[src/rtl/bus_select_reg.sv]
// bus_select_reg: registered multi-source bus with fixed-priority selection.
// Each cycle, the lowest-index asserted src_out bit wins. Its data is loaded
// into bus one clock later, and bus_src records the winner's index.
// If two or more sources ask for the bus in the same cycle, a conflict is
// flagged. A sticky flag records that any conflict has happened since the
// last clear.
// Optional feature: define BUSSEL_CONFLICT_CNT_EN to build an 8-bit
// saturating conflict counter. Without it, conflict_cnt is tied to zero.
module bus_select_reg #(
  parameter int WIDTH = 32,
  parameter int NSRC  = 24,
  parameter int HOLD  = 1,
  localparam int SW   = $clog2(NSRC)
) (
  input  logic                  clock,
  input  logic                  clr_n,
  input  logic [NSRC*WIDTH-1:0] src_data,
  input  logic [NSRC-1:0]       src_out,
  input  logic                  err_clr,
  output logic [WIDTH-1:0]      bus,
  output logic                  bus_valid,
  output logic [SW-1:0]         bus_src,
  output logic                  conflict,
  output logic                  conflict_sticky,
  output logic [7:0]            conflict_cnt
);

  logic             any_req;
  logic             multi_req;
  logic [SW-1:0]    win_idx;
  logic [WIDTH-1:0] win_data;

  // Fixed-priority winner select plus request and conflict detection.
  always_comb begin
    // NOTE: every always_comb output gets a default first, so no path can infer a latch.
    win_idx   = '0;
    win_data  = '0;
    any_req   = |src_out;
    // Clearing the lowest set bit leaves a nonzero value only when at least two bits are set.
    multi_req = |(src_out & (src_out - NSRC'(1)));
    // Walk from the top index down, so the lowest asserted index is written last and wins.
    for (int i = NSRC - 1; i >= 0; i--) begin
      if (src_out[i]) begin
        win_idx  = SW'(i);
        win_data = src_data[i*WIDTH +: WIDTH];
      end
    end
  end

  // Bus, source index and valid register; idle cycles either hold the bus or clear it.
  always_ff @(posedge clock or negedge clr_n) begin
    if (!clr_n) begin
      bus       <= '0;
      bus_valid <= 1'b0;
      bus_src   <= '0;
    end else if (any_req) begin
      // NOTE: sequential state uses non-blocking assignments so every flop samples pre-edge values.
      bus       <= win_data;
      bus_src   <= win_idx;
      bus_valid <= 1'b1;
    end else begin
      bus_valid <= 1'b0;
      if (HOLD == 0) begin
        bus <= '0;
      end
    end
  end

  // Conflict pulse and sticky flag. err_clr overrides a same-cycle conflict for the sticky flag.
  always_ff @(posedge clock or negedge clr_n) begin
    if (!clr_n) begin
      conflict        <= 1'b0;
      conflict_sticky <= 1'b0;
    end else begin
      conflict <= multi_req;
      if (err_clr) begin
        conflict_sticky <= 1'b0;
      end else if (multi_req) begin
        conflict_sticky <= 1'b1;
      end
    end
  end

`ifdef BUSSEL_CONFLICT_CNT_EN
  logic [7:0] cnt_q;

  // Saturating conflict counter. err_clr wins over a same-cycle conflict.
  always_ff @(posedge clock or negedge clr_n) begin
    if (!clr_n) begin
      cnt_q <= 8'd0;
    end else if (err_clr) begin
      cnt_q <= 8'd0;
    end else if (multi_req && (cnt_q != 8'hFF)) begin
      cnt_q <= cnt_q + 8'd1;
    end
  end

  assign conflict_cnt = cnt_q;
`else
  assign conflict_cnt = 8'd0;
`endif

endmodule

[config.mk]
export PLATFORM = asap7
export DESIGN_NAME = bus_select_reg
export DESIGN_NICKNAME = d
export VERILOG_FILES = /design/src/rtl/bus_select_reg.sv
export SDC_FILE = /design/constraint.sdc
export NUM_CORES = 1
export LEC_CHECK = 0
export ABC_AREA = 1
export BUFFER_PORTS_ARGS = -buffer_cell BUFx2_ASAP7_75t_R
export CORE_AREA = 1 1 27.7 27.9
export CORNER = TC
export DETAILED_ROUTE_END_ITERATION = 6
export DIE_AREA = 0 0 28.7 28.9
export PLACE_DENSITY_LB_ADDON = 0.15
export SLEW_MARGIN = 0
export SYNTH_ARGS = -nofsm -noshare
export SYNTH_HDL_FRONTEND = slang
export SYNTH_SLANG_ARGS = --single-unit
[constraint.sdc]
# times in ps, capacitances in fF
create_clock -name clock -period 800 [get_ports clock]
set_input_delay 80 -clock clock [delete_from_list [all_inputs] [get_ports clock]]
set_output_delay 80 -clock clock [all_outputs]
set_load 10 [all_outputs]
* Word-level counts from Yosys, hierarchy flattened
Cells that the tools add are included.
** Storage, ports and cells
- Register bits after elaboration :: 40
- Input port bits :: 795
- Output and inout port bits :: 48
- Word-level logic and storage cells :: 61
** Cells by class
- $add $sub $neg :: 1
- Multiplexer cells :: 51
- Bitwise operators :: 1
- Reduce and logical (&&, ||, !) cells :: 3
** Operator list (number)
- 32-bit two-way mux :: 24
- 5-bit two-way mux :: 24
- 24-bit OR reduction :: 2
- 24-bit AND :: 1
- 24-bit by 1-bit subtractor with 24-bit output (second input constant) :: 1
- 1-bit two-way mux :: 3
- 2-bit nonzero test :: 1

* Logic depth before layout (Yosys ltp)
Gate-level depths: netlist of the first run.
- Depth after elaboration :: 24
- Gate-level depth with buffers :: 13
- Mapped depth without buffers :: 11

* Least setup slack after synthesis of the first run
OpenSTA, ideal clock, no wires.
- Path kind :: input-to-reg
- Start :: input port src_out[6]
- End :: register bus[0]
- Library setup time :: 24.3 ps
- Arrival :: 307.4 ps
- Data required time :: 775.7 ps
- Setup slack :: 468.3 ps
- Stages :: 10
- Path buffers :: 2
- Cell sequence :: BUFx3 > NOR2x1 > AND2x2 > AND2x2 > AND3x4 > NAND2x2 > NOR2x2 > BUFx12f > NAND2x2 > OAI21x1
** Between the ends
- Longest elaborated chain between the ends :: 7
- Elaborated cells between the ends (all ways) :: 8
- Classes of those cells :: mux (7); reduce/logical (1)
** RTL lines
- start, declared :: line 18 : input logic [NSRC-1:0] src_out,
- 32-bit two-way mux (7 in series) :: line 43 : if (src_out[i]) begin
- end signal, assigned :: line 58 : bus <= win_data;
- end, declared :: line 20 : output logic [WIDTH-1:0] bus,
Several ways; a longest one is shown, not always the timed one.
A chain may end at the register's enable or synchronous reset.

* Worst setup path after layout of the first run
- Start :: input port src_out[9]
- End :: register bus[27]
** Between the ends
- Longest elaborated chain between the ends :: 10
- Elaborated cells between the ends (all ways) :: 11
- Classes of those cells :: mux (10); reduce/logical (1)
** RTL lines (line)
- 32-bit two-way mux (10 in series) :: 43
Several ways; a longest one is shown, not always the timed one.

==> results of run 1 <==
cell usage in the layout (no fill, tap or decap), drive strengths merged, types with 3 or more instances in the layout:
cell         n
DFFASRHQN   40
AND3         5
AOI22        3
OAI21      292
BUF        858
AO221       96
OA21       130
AO21         8
NOR2       115
OR3          5
AND2         9
NAND2       46
TIEHI       40
TIELO        8
AOI21      228
INV        165
AOI221      65
AO22         3
area by class of cell:
type	count	area, um^2	area share
Clock buffer	7	1.15	0.00531
Timing Repair Buffer	851	62.3	0.287
Tie cell	48	2.10	0.00968
Inverter	165	7.42	0.0342
Sequential cell	40	15.2	0.0699
Tap cell	248	7.23	0.0333
Multi-Input combinational cell	1013	121	0.560
state kept, by name (all words and copies together) (netlist names):
| name | flops |
|---|---|
| conflict | 1 |
| conflict_sticky | 1 |
| bus_src | 5 |
| bus | 32 |
| bus_valid | 1 |
cells by family (layout without fill, tap and decap cells):
family	count (synthesis)	after routing	share of synthesized area
buffers and inverters	310	1023	0.121
AO/OA/AOI/OAI	830	830	0.664
flip-flops	40	40	0.0974
other	2	48	0.000562
AND/OR/NAND/NOR	183	183	0.116
metal layers:
metal	wire, um	global-route usage	vias up
M7	0	0	-
M6	0	0	0
M5	1000	0.0775	2
M4	1050	0.0574	605
M3	3280	0.194	1528
M2	3190	0.263	9386
M1	-	-	6430
power by group through the flow:
stage | logic (W) | clock network, W | registers, W
floorplan | 0.000163 | 0 | 0.0000554
global route | 0.000277 | 0.0000511 | 0.0000547
global placement | 0.000264 | 0 | 0.0000555
detailed placement | 0.000265 | 0 | 0.0000556
finish | 0.000265 | 0.0000483 | 0.0000545
CTS | 0.000265 | 0.0000494 | 0.0000545
worst max path at each step:
| stage | end | start | depth (start not counted) |
|---|---|---|---|
| after floorplan | bus[0] | src_out[6] | 10 |
| after global placement | bus[14] | src_out[9] | 10 |
| after detailed placement | bus[28] | src_out[9] | 10 |
| after CTS | bus[28] | src_out[9] | 10 |
| after global routing | bus[27] | src_out[9] | 10 |
| final | bus[27] | src_out[9] | 10 |
worst reg2reg max path, stage by stage (launching register included):
cell and delay, ps:
DFFASRHQNx1 55, INVx1 15, OR3x1 18, AND2x2 18
per-stage QoR:
step,worst slack (ps),power [W]
3_3_place_gp,190,0.000320
5_1_grt,208,0.000383
3_5_place_dp,184,0.000320
4_1_cts,238,0.000369
6_report,229,0.000367
2_1_floorplan,468,0.000218
==> results.cfg, run 1 <==
[grt]
grt_pass1_vias = 17000
grt_util_all_layers = 0.118
grt_max_degree = 41
grt.overflow.total = 0
grt_pass1_wl_um = 11600

[die]
initial_core_util = 0.219
row_count = 99
io_pins = 843
core_um2 = 712
die_h_um = 28.9
die_area_um2 = 829
die_w_um = 28.7

[power]
peakVddDrop_v = 0.00105
p_int_w = 0.000189
pwr-share-seq = 0.148
combPwrFrac = 0.720
powerDensity_mw_per_mm2 = 1690
power_switching_w = 0.000178
power_frac_clock = 0.131
p_sw_frac = 0.484
p_leak_nw = 150

[worst_setup_path]
critPathMaxFanout = 35
cp.buffers_inverters = 3
ff2ff_path_depth = 3
crit_path_top_delay_cell = INVx2
start_kind = input port
r2r-end = bus_src[4]
end_kind = register
reg2reg_from = bus_src[4]
r2r_slack_ps = 678
cp.arrival_ps = 615
cp_common_cell = NAND2x2
critPathRequiredTime_ps = 843
crit_family = buffers and inverters
slowest_delay_ps = 108
crit_chain = BUFx2 -> INVx2 -> NAND2x1 -> NOR2x1 -> AND3x4 -> NAND2x2 -> NOR2x2 -> BUFx6f -> NAND2x2 -> OAI21x1
path_class = input port to register

[sta]
period_share = 0.714
min_period_ps = 571
worstMarginPinSlew_ps = 278
finClkSkew_ps = 0
setup_viol = 0
timing.hold.ws_ps = 38.5
max_slew_margin = 0.130
fin_tns_setup_ps = 0
drv_slew = 0
grt_setup_unrepaired = false
max_clock_freq_mhz = 1750
hold_viol_final = 0

[detailed_routing]
drc = 0
antenna_left = 0
post_drt_wl_per_cell_um = 3.59
wirelength_um = 8520
dr.pass1.iters = 5
first_iter_violations = 303
routed_via_density = 7.57
dr_total_vias = 18000

[yosys]
async_flop_share = 1.00
yosysTopAreaCell = OAI21x1
syn_inst = 1365
ys_seq_area_frac = 0.0974
synth_flop_cell = DFFASRHQNx1
synth_top_cell_area_share = 0.219
yosysMostFrequentCell = OAI21x1
yosys-top-cells-area = OAI21x1 (22%), AOI21x1 (17%), DFFASRHQNx1 (9.7%), AO221x1 (9.0%), AOI221x1 (8.5%)
syn-cell-area_um2 = 156
avgSynthCellArea_um2 = 0.114
ys_seq_elements = 40
synth_warnings = 1
synth_commonest_cells = OAI21x1 (292), AOI21x1 (228), INVx1 (157), OA21x2 (130), BUFx2 (128)
synth_cell_types = 35

[cts]
cts.sinks = 40
cts_max_path_buffers = 2
htreeDepth = 2
cts_hold_buffers = 0
cts.repair.resized = 0
postCtsSetupBuffers = 0
path_clk_slew_ps = 16
cts_buffers = 5
root_buffer = BUFx8
clk_latency_ps = 48
cts_tree = built

[placement]
placed_area_um2 = 216
dpl.cell_count = 2365
post-dp-hpwl_um = 7230
gp_congestion = 0.615
port_buffers = 834

[finish]
final_util = 0.305
fin_nets = 2919
drive_above_1_share = 0.492
fill_cells = 3761
syn_to_final_growth_pct = 39.4
stdcell_count = 2372
postLayoutCellArea_um2 = 217
antenna_cells = 0

[worst_hold_path]
hp-class = input port to register
hold_depth = 2
holdPathEnd = conflict_sticky
min_from = err_clr

[run_status]
status = finished, final reports clean

[run]
max_cap_viol_count = 0
Note: power is estimated with default switching activity, not from simulation.
==> inputs of run 2 (changes only) <==
--- a/config.mk
+++ b/config.mk
@@ -7,10 +7,10 @@
 export LEC_CHECK = 0
 export ABC_AREA = 1
 export BUFFER_PORTS_ARGS = -buffer_cell BUFx2_ASAP7_75t_R
-export CORE_AREA = 1 1 27.7 27.9
+export CORE_AREA = 1 1 28.1 28.3
 export CORNER = TC
 export DETAILED_ROUTE_END_ITERATION = 6
-export DIE_AREA = 0 0 28.7 28.9
+export DIE_AREA = 0 0 29.1 29.3
 export PLACE_DENSITY_LB_ADDON = 0.15
 export SLEW_MARGIN = 0
 export SYNTH_ARGS = -nofsm -noshare
==> constraint.sdc (replaced) <==
# times in ps, capacitances in fF
create_clock -name clock -period 467 [get_ports clock]
set_input_delay 46.7 -clock clock [delete_from_list [all_inputs] [get_ports clock]]
set_output_delay 46.7 -clock clock [all_outputs]
set_load 10 [all_outputs]
==> results.cfg, run 2 (synthesized netlist as in run 1, its figures left out) <==
[power]
powerDensity_mw_per_mm2 = 2870
power_switching_w = 0.000305
p_int_w = 0.000326
combPwrFrac = 0.717
pwr-share-seq = 0.147
p_sw_frac = 0.483
power_frac_clock = 0.136
p_leak_nw = 155
power_w = 0.000632
peakVddDrop_v = 0.00137

[sta]
min_period_ps = 350
drv_slew = 0
setup_viol = 0
period_share = 0.749
fin_tns_setup_ps = 0
max_slew_margin = 0.295
hold_viol_final = 0
finClkSkew_ps = 0
max_clock_freq_mhz = 2860
worstMarginPinSlew_ps = 226
grt_setup_unrepaired = false

[finish]
top_register = bus
multi_input_area_um2 = 121
final_cell_mix = BUFx2 (835), OAI21x1 (292), AOI21x1 (228)
drive_above_1_share = 0.499
fill_cells = 3827
layout_commonest_cell = BUFx2
fin_nets = 2947
postLayoutCellArea_um2 = 220
register_area_um2 = 15.2
reg_top3 = bus (32), bus_src (5)
syn_to_final_growth_pct = 41.4
antenna_cells = 0
largest_register_ffs = 32

[detailed_routing]
post_drt_wl_per_cell_um = 3.51
dr_total_vias = 17800
first_iter_violations = 361
antenna_left = 0
drc = 0
dr.pass1.iters = 4
wirelength_um = 8440
routed_via_density = 7.40

[die]
initial_core_util = 0.213
die_area_um2 = 853
io_pins = 843
row_count = 100
die_h_um = 29.3
die_w_um = 29.1
core_um2 = 730

[grt]
grtUsagem4 = 0.0636
grt_pass1_vias = 16900
grt_pass1_wl_um = 11600
grt.overflow.total = 0
grt_max_degree = 41
busiest_layer = M2
gr-usage-m2 = 0.245
gr-usage-m3 = 0.197
grt_util_all_layers = 0.115

[run_status]
status = finished, final reports clean

[worst_setup_path]
r2r_slack_ps = 343
r2r-end = bus_src[4]
start_kind = input port
cp.arrival_ps = 395
slowest_delay_ps = 40
end_kind = register
cp_common_cell = NAND2x1
critPathRequiredTime_ps = 512
path_class = input port to register
crit_path_top_delay_cell = NAND2x1
ff2ff_path_depth = 3
critPathMaxFanout = 33
crit_end = bus[14]
reg2reg_from = bus_src[4]
startpoint = src_out[3]
crit_chain = BUFx2 -> INVx4 -> NAND2x1 -> NOR2x1 -> AND2x2 -> AND3x4 -> NAND2x2 -> NOR2x2 -> BUFx10 -> NAND2x1 -> OAI21x1

[cts]
cts_buffers = 5
cts_max_path_buffers = 2
cts_hold_buffers = 0
cts.sinks = 40
path_clk_slew_ps = 16
htreeDepth = 2
cts.repair.resized = 0
clk_latency_ps = 49
postCtsSetupBuffers = 0
cts_tree = built
root_buffer = BUFx8

[worst_hold_path]
hp-class = input port to register

[run]
max_cap_viol_count = 0

[placement]
port_buffers = 834
post-dp-hpwl_um = 7380
gp_congestion = 0.607
placed_area_um2 = 219
run 2: changes by cell type in the layout (fill, tap and decap cells not counted), sizes merged:
| cell | before | now |
|---|---|---|
| BUF | 858 | 886 |
run 2: layout make-up:
cell class                      count  share of cell area
Multi-Input combinational cell   1013               0.552
Timing Repair Buffer              879               0.297
Sequential cell                    40              0.0689
Inverter                          165              0.0337
Tap cell                          251              0.0333
Tie cell                           48             0.00954
Clock buffer                        7             0.00524
run 2: routing by layer:
metal | routed length [um] | vias to the layer above
M7 | 0 | -
M6 | 1 | 0
M5 | 887 | 4
M4 | 1120 | 564
M3 | 3380 | 1444
M2 | 3050 | 9290
M1 | - | 6486
run 2: critical path, delay by kind of cell:
family / cells / cell delay, ps
AND/OR/NAND/NOR: 7 / 201
buffers and inverters: 3 / 80
AO/OA/AOI/OAI: 1 / 16
run 2: power groups by stage:
stage	logic (W)	registers (W)	clock network [W]
floorplan	0.000279	0.0000949	0
global placement	0.000454	0.0000951	0
detailed placement	0.000455	0.0000952	0
CTS	0.000456	0.0000933	0.0000879
global route	0.000475	0.0000935	0.0000909
finish	0.000453	0.0000932	0.0000859
run 2: worst min path at each step:
stage                     cells past startpoint  slack, ps         endpoint  startpoint
after floorplan                               0         26           bus[0]       clr_n
after detailed placement                      2         58  conflict_sticky     err_clr
after CTS                                     2        0.2  conflict_sticky     err_clr
after global routing                          2          1  conflict_sticky     err_clr
final                                         2          3  conflict_sticky     err_clr
after global placement                        2         58  conflict_sticky     err_clr
run 2: metrics by stage:
stage / cells / utilization / setup slack, ps / hold WS (ps)
3_5_place_dp: 2396 / 0.300 / 91.8 / 58.2
6_report: 2403 / 0.301 / 117 / 3.31
4_1_cts: 2403 / 0.301 / 147 / 0.182
3_3_place_gp: 2396 / 0.300 / 93.8 / 57.9
5_1_grt: 2403 / 0.301 / 101 / 1.30
2_1_floorplan: 1411 / - / 169 / 25.5
==> inputs of run 3 (changes only) <==
--- a/config.mk
+++ b/config.mk
@@ -7,10 +7,10 @@
 export LEC_CHECK = 0
 export ABC_AREA = 1
 export BUFFER_PORTS_ARGS = -buffer_cell BUFx2_ASAP7_75t_R
-export CORE_AREA = 1 1 28.1 28.3
+export CORE_AREA = 1 1 27.7 27.9
 export CORNER = TC
 export DETAILED_ROUTE_END_ITERATION = 6
-export DIE_AREA = 0 0 29.1 29.3
+export DIE_AREA = 0 0 28.7 28.9
 export PLACE_DENSITY_LB_ADDON = 0.15
 export SLEW_MARGIN = 0
 export SYNTH_ARGS = -nofsm -noshare
==> constraint.sdc (replaced) <==
# times in ps, capacitances in fF
create_clock -name clock -period 330 [get_ports clock]
set_input_delay 33 -clock clock [delete_from_list [all_inputs] [get_ports clock]]
set_output_delay 33 -clock clock [all_outputs]
set_load 10 [all_outputs]
==> results.cfg, run 3 (synthesized netlist as in run 1, its figures left out) <==
[run]
max_cap_viol_count = 0

[worst_hold_path]
min_from = src_data[11]
hp-class = input port to register

[finish]
fill_cells = 3789
drive_above_1_share = 0.505
final_cell_mix = BUFx2 (835), OAI21x1 (292), AOI21x1 (228)
syn_to_final_growth_pct = 43.3
layout_commonest_cell = BUFx2
largest_register_ffs = 32
antenna_cells = 0
top_register = bus
reg_top3 = bus (32), bus_src (5)
fin_nets = 2971

[detailed_routing]
routed_via_density = 7.50
dr_total_vias = 18200
antenna_left = 0
post_drt_wl_per_cell_um = 3.55
dr.pass1.iters = 4
drc = 0
first_iter_violations = 242
wirelength_um = 8610

[cts]
root_buffer = BUFx8
cts_buffers = 5
cts_tree = built
postCtsSetupBuffers = 0
cts_max_path_buffers = 2
htreeDepth = 2
clk_latency_ps = 49
path_clk_slew_ps = 17
cts.sinks = 40

[worst_setup_path]
crit_path_top_delay_cell = OA21x2
reg2reg_from = bus_src[4]
critPathMaxFanout = 33
end_kind = register
cp_common_cell = OAI21x1
path_class = input port to register
crit_chain = BUFx2 -> INVx3 -> NAND2x1 -> BUFx6f -> OA21x2 -> OAI21x1 -> AOI21x1 -> OAI21x1 -> AOI21x1 -> OAI21x1 -> AOI21x1 -> OAI21x1
critPathRequiredTime_ps = 360
cp.arrival_ps = 308
startpoint = src_out[16]
start_kind = input port
cp.buffers_inverters = 3
crit_family = compound AO/OA/AOI/OAI gates
slowest_delay_ps = 44

[sta]
timing.hold.ws_ps = 3.96
hold_viol_final = 0
drv_slew = 0
worstMarginPinSlew_ps = 213
fin_tns_setup_ps = 0
max_clock_freq_mhz = 3600
period_share = 0.842
grt_setup_unrepaired = false
finClkSkew_ps = 0
min_period_ps = 278
setup_viol = 0
max_slew_margin = 0.335

[placement]
post-dp-hpwl_um = 7520
gp_congestion = 0.634
port_buffers = 834

[grt]
grt_pass1_wl_um = 11700
grt_util_all_layers = 0.120
grt.overflow.total = 0
grt_max_degree = 41
grt_pass1_vias = 17300

[die]
row_count = 99
core_um2 = 712
io_pins = 843
die_h_um = 28.9
initial_core_util = 0.219
die_area_um2 = 829
die_w_um = 28.7

[power]
p_leak_nw = 160
peakVddDrop_v = 0.00184
powerDensity_mw_per_mm2 = 4010

[run_status]
status = finished, final reports clean
==> run 3: changes by cell type in the layout (fill, tap and decap cells not counted), sizes merged <==
cell  change
INV       +2
BUF      +22
==> run 3: routing by layer <==
layer	GRT usage	wire, um
M7	0	3
M4	0.0570	1040
M3	0.201	3380
M5	0.0758	994
M6	0	0
M2	0.264	3200
==> run 3: timing repair <==
action | 4_1_cts | 5_1_grt
hold endpoints to repair | 1 | 0
hold buffers | 1 | 0
resized for setup | 0 | 0
==> run 3: stage by stage <==
step	util	worst slack (ps)	power, W	instance area (um^2)	instances
after floorplan	-	45.3	0.000529	158	1411
after global placement	0.312	2.44	0.000788	222	2416
after detailed placement	0.312	2.06	0.000790	222	2416
after CTS	0.313	62.5	0.000901	223	2424
after global routing	0.313	42.3	0.000932	223	2424
final	0.313	52.1	0.000894	223	2424
==> run 3: final timing paths <==
| path | end | depth (start not counted) | slack [ps] |
|---|---|---|---|
| worst max-delay path | bus[17] | 12 | 52 |
| worst min register to register | conflict_sticky | 1 | 58 |
| worst min-delay path | bus[11] | 3 | 4 |
| worst max register to register | bus_src[4] | 3 | 206 |
| min in group asynchronous | bus[10] | 1 | 8 |
| max in group asynchronous | bus[0] | 1 | 266 |
==> run 3: worst min-delay path, stage by stage <==
cell,delay [ps]
BUFx2,15
NOR2x1,11
OAI21x1,9
==> run 3: area by class of cell <==
type | count | area (um^2) | area share
inverters | 165 | 7.42 | 0.0333
multi-input cells | 1013 | 121 | 0.545
flip-flops and latches | 40 | 15.2 | 0.0680
repair buffers | 903 | 68.6 | 0.308
clock inverters | 2 | 0.146 | 0.000654
clock buffers | 5 | 0.875 | 0.00392
tie cells | 48 | 2.10 | 0.00941
well taps | 248 | 7.23 | 0.0324
==> run 3: power breakdown <==
part	internal [W]	switching [W]	leakage, nW
sequential	0.000129	0.00000340	7.20
clock	0.0000542	0.0000536	1.35
combinational	0.000272	0.000382	151
total	0.000455	0.000439	160
